**config.mk**
```make
export PLATFORM = asap7
export DESIGN_NAME = ram_arbiter
export DESIGN_NICKNAME = d
export VERILOG_FILES = /design/src/rtl/ram_arbiter.sv
export SDC_FILE = /design/constraint.sdc
export NUM_CORES = 1
export LEC_CHECK = 0
export ABC_AREA = 1
export BUFFER_PORTS_ARGS = -buffer_cell BUFx2_ASAP7_75t_R
export CAP_MARGIN = 20
export CORE_ASPECT_RATIO = 0.7
export CORE_UTILIZATION = 54
export CORNER = TC
export DETAILED_ROUTE_END_ITERATION = 16
export PLACE_DENSITY = 0.95
export SYNTH_ARGS = -nofsm -noshare
export SYNTH_HDL_FRONTEND = slang
export SYNTH_SLANG_ARGS = --single-unit
```
**constraint.sdc**
```tcl
# times in ps, capacitances in fF
create_clock -name clk -period 808 [get_ports clk]
set_input_delay 161.6 -clock clk [delete_from_list [all_inputs] [get_ports clk]]
set_output_delay 161.6 -clock clk [all_outputs]
set_load 1 [all_outputs]
```
**src/rtl/ram_arbiter.sv**
```systemverilog
// Purpose: round-robin arbiter/sequencer putting two masters' read/write commands onto one RAM port.
// Latency: command accepted in cycle T drives the RAM in T+1; read response appears in T+1+RD_LAT.
// Backpressure: at most one mN_req_ready per cycle, from valids and FSM; responses cannot be stalled.
module ram_arbiter #(
    parameter int ADDR_W    = 8,
    parameter int DATA_W    = 8,
    parameter int RD_LAT    = 1,
    parameter int MAX_BURST = 4
) (
    input  logic              clk,
    input  logic              rst,

    input  logic              m0_req_valid,
    output logic              m0_req_ready,
    input  logic              m0_req_we,
    input  logic [ADDR_W-1:0] m0_req_addr,
    input  logic [DATA_W-1:0] m0_req_wdata,
    output logic              m0_rsp_valid,
    output logic [DATA_W-1:0] m0_rsp_rdata,

    input  logic              m1_req_valid,
    output logic              m1_req_ready,
    input  logic              m1_req_we,
    input  logic [ADDR_W-1:0] m1_req_addr,
    input  logic [DATA_W-1:0] m1_req_wdata,
    output logic              m1_rsp_valid,
    output logic [DATA_W-1:0] m1_rsp_rdata,

    output logic              ram_we,
    output logic [ADDR_W-1:0] ram_wr_addr,
    output logic [DATA_W-1:0] ram_wr_din,
    output logic              ram_re,
    output logic [ADDR_W-1:0] ram_rd_addr,
    input  logic [DATA_W-1:0] ram_rd_dout
);

    localparam int CNT_W = $clog2(MAX_BURST + 1);
    localparam logic [CNT_W-1:0] MAX_CNT = CNT_W'(MAX_BURST);

    localparam logic [1:0] IDLE = 2'd0;
    localparam logic [1:0] OWN0 = 2'd1;
    localparam logic [1:0] OWN1 = 2'd2;

    logic [1:0]       state;
    logic [CNT_W-1:0] burst_cnt;
    logic             last;       // master granted most recently (1 after reset so m0 wins first tie)

    logic             gnt0;
    logic             gnt1;
    logic             any_gnt;
    logic             g_we;
    logic [ADDR_W-1:0] g_addr;
    logic [DATA_W-1:0] g_wdata;
    logic [1:0]       g_state;

    logic             rd_tag;     // owner of the read currently on ram_re
    logic [RD_LAT-1:0] pipe_vld;
    logic [RD_LAT-1:0] pipe_tag;
    logic [RD_LAT:0]   vld_ext;
    logic [RD_LAT:0]   tag_ext;

    // Grant decision: single requester always wins; on a tie the owner keeps
    // the port until its burst is exhausted, otherwise the non-last master wins.
    always_comb begin
        gnt0 = 1'b0;
        gnt1 = 1'b0;
        if (rst) begin
            if (m0_req_valid && !m1_req_valid) begin
                gnt0 = 1'b1;
            end else if (m1_req_valid && !m0_req_valid) begin
                gnt1 = 1'b1;
            end else if (m0_req_valid && m1_req_valid) begin
                case (state)
                    OWN0: begin
                        if (burst_cnt < MAX_CNT) gnt0 = 1'b1;
                        else                     gnt1 = 1'b1;
                    end
                    OWN1: begin
                        if (burst_cnt < MAX_CNT) gnt1 = 1'b1;
                        else                     gnt0 = 1'b1;
                    end
                    default: begin
                        if (last) gnt0 = 1'b1;
                        else      gnt1 = 1'b1;
                    end
                endcase
            end
        end
    end

    assign m0_req_ready = gnt0;
    assign m1_req_ready = gnt1;
    assign any_gnt      = gnt0 | gnt1;
    assign g_we         = gnt1 ? m1_req_we    : m0_req_we;
    assign g_addr       = gnt1 ? m1_req_addr  : m0_req_addr;
    assign g_wdata      = gnt1 ? m1_req_wdata : m0_req_wdata;
    assign g_state      = gnt1 ? OWN1 : OWN0;

    // Ownership FSM and burst counter; a grant to a new owner restarts the burst at 1.
    always_ff @(posedge clk) begin
        if (!rst) begin
            state     <= IDLE;
            burst_cnt <= '0;
            last      <= 1'b1;
        end else if (!any_gnt) begin
            state     <= IDLE;
            burst_cnt <= '0;
        end else begin
            last <= gnt1;
            if (state == g_state) begin
                if (burst_cnt != MAX_CNT) burst_cnt <= burst_cnt + CNT_W'(1);
            end else begin
                state     <= g_state;
                burst_cnt <= CNT_W'(1);
            end
        end
    end

    // Register the granted command onto the RAM port; enables are single-cycle pulses.
    always_ff @(posedge clk) begin
        if (!rst) begin
            ram_we      <= 1'b0;
            ram_re      <= 1'b0;
            ram_wr_addr <= '0;
            ram_wr_din  <= '0;
            ram_rd_addr <= '0;
            rd_tag      <= 1'b0;
        end else begin
            ram_we <= any_gnt & g_we;
            ram_re <= any_gnt & ~g_we;
            if (any_gnt && g_we) begin
                ram_wr_addr <= g_addr;
                ram_wr_din  <= g_wdata;
            end
            if (any_gnt && !g_we) begin
                ram_rd_addr <= g_addr;
                rd_tag      <= gnt1;
            end
        end
    end

    assign vld_ext = {pipe_vld, ram_re};
    assign tag_ext = {pipe_tag, rd_tag};

    // Read-tag pipe: follows the RAM read latency so each response lands on its issuer.
    always_ff @(posedge clk) begin
        if (!rst) begin
            pipe_vld <= '0;
            pipe_tag <= '0;
        end else begin
            pipe_vld <= vld_ext[RD_LAT-1:0];
            pipe_tag <= tag_ext[RD_LAT-1:0];
        end
    end

    // Gating with rst suppresses a response whose read was in flight when reset hit.
    assign m0_rsp_valid = rst & pipe_vld[RD_LAT-1] & ~pipe_tag[RD_LAT-1];
    assign m1_rsp_valid = rst & pipe_vld[RD_LAT-1] &  pipe_tag[RD_LAT-1];
    assign m0_rsp_rdata = ram_rd_dout;
    assign m1_rsp_rdata = ram_rd_dout;

endmodule

```
==> results of run 1 <==
## metrics by stage
step	std cells	hold slack (ps)	area, um^2	setup WS, ps
3_3_place_gp	352	52.4	34.3	247
3_5_place_dp	352	51.8	34.3	237
2_1_floorplan	267	50.2	30.3	354
6_report	360	51.1	34.9	258
5_1_grt	360	51.7	34.9	248
4_1_cts	360	50.9	34.9	256
## synth_stat cells, types with 2 or more instances
| cell type | n |
|---|---|
| NAND2x1 | 23 |
| NOR2x1 | 24 |
| OA211x2 | 2 |
| NAND3x1 | 2 |
| OAI21x1 | 45 |
| INVx1 | 58 |
| AND3x1 | 2 |
| NOR2x2 | 9 |
| AND2x2 | 25 |
| BUFx2 | 21 |
| AO21x1 | 2 |
| AOI21x1 | 5 |
| DFFHQNx1 | 35 |
| BUFx3 | 3 |
| BUFx6f | 2 |
## placed cells by master, fill, tap and decap left out, types with 3 or more instances in the layout
master / instances
NAND2x1: 23
NOR2x2: 9
INVx1: 58
AND2x2: 25
INVx3: 3
NOR2x1: 24
AOI21x1: 5
DFFHQNx1: 35
OAI21x1: 45
BUFx2: 73
## routing by layer
metal	routed length [um]	track usage [%]
M6	0	0.0703
M5	42	3.86
M4	55	3.22
M2	200	16.3
M3	219	13.1
M7	0	0
## sequential cells by signal, indices dropped and copies added (netlist names)
register     flops
ram_rd_addr      8
ram_wr_addr      8
ram_wr_din       8
burst_cnt        3
state            2
last             1
pipe_tag         1
pipe_vld         1
ram_re           1
ram_we           1
rd_tag           1
## power by group through the flow
stage | registers, mW | logic [mW] | clock network [mW]
5_1_grt | 0.0581 | 0.0348 | 0.0280
2_1_floorplan | 0.0597 | 0.0270 | 0
3_5_place_dp | 0.0601 | 0.0333 | 0
6_report | 0.0578 | 0.0331 | 0.0261
4_1_cts | 0.0579 | 0.0334 | 0.0266
3_3_place_gp | 0.0600 | 0.0328 | 0
## worst max-delay path by stage
| stage | cells after the start | end | slack [ps] | start |
|---|---|---|---|---|
| after floorplan | 7 | m1_req_ready | 354 | m0_req_valid |
| after global placement | 8 | ram_rd_addr[5] | 247 | rst |
| after detailed placement | 8 | ram_rd_addr[2] | 237 | rst |
| after CTS | 5 | m1_req_ready | 256 | rst |
| after global routing | 5 | m1_req_ready | 248 | rst |
| final | 5 | m1_req_ready | 258 | rst |
## kinds of logic after synthesis
kind of cell	count (synthesis)
and+or+nand+nor	87
buffers and inverters	87
AOI/OAI and AO/OA	56
DFF	35
xor gates and xnor gates	2
## worst register-to-register path: stages, from the launching register on
cell and delay (ps):
DFFHQNx1 81, INVx4 19, NOR2x1 23, NAND2x1 21, NAND2x1 13, OAI21x1 56
BUFx3 70, NOR2x2 28, OAI21x1 68, OAI21x1 35, NOR2x2 14
## final cells by class
class | instances | area share, %
clock buffer | 6 | 1.25
tap | 44 | 3.68
multi-input combinational | 145 | 43.4
sequential | 35 | 29.2
clock inverter | 2 | 0.418
inverter | 60 | 7.73
timing repair buffer | 68 | 14.2
==> flow_summary.toml, run 1 <==
[cts]
hold_buffers = 0
cts.sinks = 35
cts.path.max_buffers = 2
cts_setup_buffers = 0
cts_tree = "done"
root_buffer = "BUFx2"
path_clk_slew_ps = 34
htreeDepth = 2
clk_latency_ps = 52
cts_buffers = 5
cts_resized = 0

[synth]
synth.distinct_cells = 24
synth_fp_nets = 313
yosysTopAreaCell = "DFFHQNx1"
yosys_most_used_dff = "DFFHQNx1"
synthArstFlopShare_pct = 0
synth_area_leaders = "DFFHQNx1 34%, OAI21x1 17%, INVx1 8.4%"
synth-seq-cells = 35
yosysSeqAreaShare_pct = 33.7
yosysTopAreaCellShare_pct = 33.7
synth-compound-area-share_pct = 21.4
synthAdderAreaFrac_pct = 0
synth_area_um2 = 30.3
yosys_warnings = 1
synth_xor_area_share_pct = 1.06
syn_avg_cell_area_um2 = 0.113
synth_comb_area_leader = "simple AND/OR/NAND/NOR gates"
yosys.area_share.simple_pct = 27.6
synth_cells = 267

[worst_setup_path]
slowest_delay_ps = 84
cpMostUsedCell = "BUFx2"
r2r_end = "ram_rd_addr[2]"
cp-end-kind = "output port"
path_max_fanout = 30
arrival_ps = 389
r2r_cells = 10
ff2ff_setup_slack_ps = 367
path_class = "in2out"
worstPathRequired_ps = 646
cp-start-kind = "input pin"
crit_slowest_cell = "BUFx2"
crit_chain = "BUFx2, AND2x2, OAI21x1, INVx1, BUFx2"
cp_num_buf_inv = 3
crit-reg2reg-launch = "state[1]"
crit_family = "buffers and inverters"

[hold_path]
hold_path_class = "reg2reg"
worstHoldPathCells = 1
hold-path-endpoint = "pipe_tag"
hold_start = "rd_tag"

[global_routing]
grt_max_degree = 34
grt_overflow = 0
track_usage_pct = 7.41
grt_pass1_wl_um = 863
grt_pass1_vias = 2040

[layout]
layout-drive-gt1-share_pct = 37.3
antenna_cells = 0
seqCellArea_um2 = 10.2
multi_input_area_um2 = 15.2
post-route-util_pct = 66.0
syn2layout_area_growth_pct = 15.3
fin_nets = 361
filler_cell_count = 309

[timing]
hold_viol = 0
rsz0062_at_grt = "false"
clock_skew_ps = 4.90
slew_headroom_pct = 16.2
slew_violations = 0
tightest_slew_ps = 268
period_share_pct = 68.1
max_freq_ghz = 1.82
tns_ps = 0
setup_viol = 0
period_needed_ps = 550

[die]
rows = 22
die_width_um = 10.9
die-area_um2 = 90.5
io_pins = 92
die_y_um = 8.26
start_util_pct = 57.2
core_area_um2 = 52.9

[power]
combPwrFrac_pct = 28.3
power.density_cell_area_nw_per_um2 = 3350
power.share.sequential_pct = 49.4
p_sw_share_pct = 32.1
clkPwrFrac_pct = 22.3
internal-power_mw = 0.0794
vdd_drop_max_uv = 1420
cellLeakagePower_nw = 27.4
p_sw_mw = 0.0376
p_total_mw = 0.117

[place]
hpwl_um = 428
portBuffers = 67
routabilityCongestion = 0.510

[routing]
ant_nets = 0
drtIter0Drc = 38
post_drt_wl_per_cell_um = 1.44
via_count = 2012
drc = 0
first_pass_iters = 4
wl_um = 518
avgViaCountPerCell = 5.59

[flow_run]
max_cap_violations = 0

[outcome]
status = "finished, final reports clean"
Power figures use the tool's default switching activity.
==> run 2, diff against run 1 <==
- CORE_UTILIZATION: 54 -> 50
- PLACE_DENSITY: 0.95 -> 0.92
- clock period: 808 -> 540 ps (I/O delays scaled with it)
==> run 2 against run 1 <==
Compared with the run above: routed wire length fell by 3.1%; via count increased by 2.2%; critical path depth rose by 3; clock-buffer cell count decreased by 1; first-iteration DRC count is 34% lower; die area rose by 6.3%; final area grew 0.88%; sequential share of layout area fell by 0.25 points; setup slack worse by 170 ps; sequential cell count stayed put.
==> flow_summary.toml, run 2 (synthesis results as in run 1) <==
[die]
io_pins = 92
die-area_um2 = 96.1
start_util_pct = 52.8
core_area_um2 = 57.3
die_width_um = 11.3
die_y_um = 8.51
rows = 23

[worst_setup_path]
cp-end-kind = "output port"
crit_chain = "INVx4, NOR2x1, NAND2x1, NAND2x1, OAI21x1, BUFx3, INVx1, BUFx2"
path_max_fanout = 37
arrival_ps = 348
crit_slowest_cell = "DFFHQNx1"
cp-start-kind = "flip-flop"
slowest_delay_ps = 83
path_class = "reg2out"
cpMostUsedCell = "NAND2x1"
worstPathRequired_ps = 432

[routing]
ant_nets = 0
wl_um = 502
drc = 0
via_count = 2057
post_drt_wl_per_cell_um = 1.38
first_pass_iters = 3
drtIter0Drc = 25
avgViaCountPerCell = 5.65

[place]
place_ws_ps = 100
portBuffers = 67
routabilityCongestion = 0.522
hpwl_um = 403

[timing]
slew_violations = 0
setup_viol = 0
max_freq_ghz = 2.19
rsz0062_at_grt = "false"
tightest_slew_ps = 255
period_needed_ps = 456
period_share_pct = 84.4
slew_headroom_pct = 20.4
tns_ps = 0
fin_ws_ps = 84.0
hold-worst-slack_ps = 51.1
clock_skew_ps = 5.28
hold_viol = 0

[power]
p_sw_mw = 0.0604
vdd_drop_max_uv = 2210
combPwrFrac_pct = 27.6
power.share.sequential_pct = 48.2
p_sw_share_pct = 33.7
power.density_cell_area_nw_per_um2 = 5080
clkPwrFrac_pct = 24.2
internal-power_mw = 0.119
cellLeakagePower_nw = 27.8

[layout]
reg_top3 = "ram_rd_addr (8), ram_wr_addr (8), ram_wr_din (8)"
syn2layout_area_growth_pct = 16.3
layout-drive-gt1-share_pct = 37.7
fin_nets = 363
final_common_cell = "BUFx2"
antenna_cells = 0
layout_common_cells = "72 x BUFx2, 58 x INVx1, 45 x OAI21x1, 35 x DFFHQNx1, 25 x AND2x2"
filler_cell_count = 301

[cts]
cts_tree = "done"
cts_setup_buffers = 0
htreeDepth = 2
path_clk_slew_ps = 39
clk_latency_ps = 55
cts_resized = 0
cts_buffers = 5
cts.sinks = 35
root_buffer = "BUFx2"
cts.path.max_buffers = 2
hold_buffers = 0

[outcome]
status = "finished, final reports clean"

[global_routing]
grt_overflow = 0
grt_pass1_vias = 2027
top_usage_layer = "M2"
track_usage_pct = 6.99
use_m4_pct = 3.93
grt_util_m2_pct = 15.0
grt_max_degree = 38
grt_pass1_wl_um = 845
use_m3_pct = 11.8

[flow_run]
max_cap_violations = 0

[hold_path]
hold_path_class = "reg2reg"
## run 2: cell count changes in the layout (fill, tap and decap cells not counted), sizes merged
| cell | previous run | this run |
|---|---|---|
| BUF | 74 | 75 |
| INV | 62 | 63 |
## run 2: metal layers
metal	vias to the layer above	part of all wire, %	wire length (um)
M5	6	8.6	43
M4	56	12	58
M6	0	0	0
M1	878	-	-
M3	129	39	194
M2	988	41	205
M7	-	0	0
## run 2: critical path, delay by kind of cell (launching register included)
kind / cells / cell delay, ps
and+or+nand+nor: 3 / 55
buffers and inverters: 4 / 133
DFF: 1 / 83
AOI/OAI and AO/OA: 1 / 18
## run 2: stage by stage
step | cells | utilization (%) | instance area (um^2) | power [mW]
3_3_place_gp | 356 | 60.3 | 34.6 | 0.139
4_1_cts | 364 | 61.4 | 35.2 | 0.180
6_report | 364 | 61.4 | 35.2 | 0.179
5_1_grt | 364 | 61.4 | 35.2 | 0.185
2_1_floorplan | 267 | - | 30.3 | 0.130
3_5_place_dp | 356 | 60.3 | 34.6 | 0.140
## run 2: power groups by stage
stage | Sequential (mW) | Combinational [mW] | Clock, mW
after floorplan | 0.0893 | 0.0404 | 0
after global placement | 0.0898 | 0.0491 | 0
after detailed placement | 0.0898 | 0.0498 | 0
after CTS | 0.0864 | 0.0500 | 0.0441
after global routing | 0.0867 | 0.0522 | 0.0465
final | 0.0863 | 0.0494 | 0.0433
## run 2: area by class of cell
cell class              count  area [um^2]  area share [%]
flip-flops and latches     35         10.2            29.0
clock buffers               5        0.365            1.04
inverters                  60         2.70            7.66
multi-input cells         145         15.2            43.1
clock inverters             3        0.292           0.828
repair buffers             70         5.15            14.6
well taps                  46         1.34            3.81
## run 2: worst paths after layout
kind	endpoint	startpoint	slack [ps]	cells past startpoint
setup / recovery	m1_req_ready	state[1]	84	8
hold / removal	pipe_tag	rd_tag	51	1
setup reg to reg	ram_rd_addr[7]	state[1]	132	10
hold reg to reg	pipe_tag	rd_tag	51	1
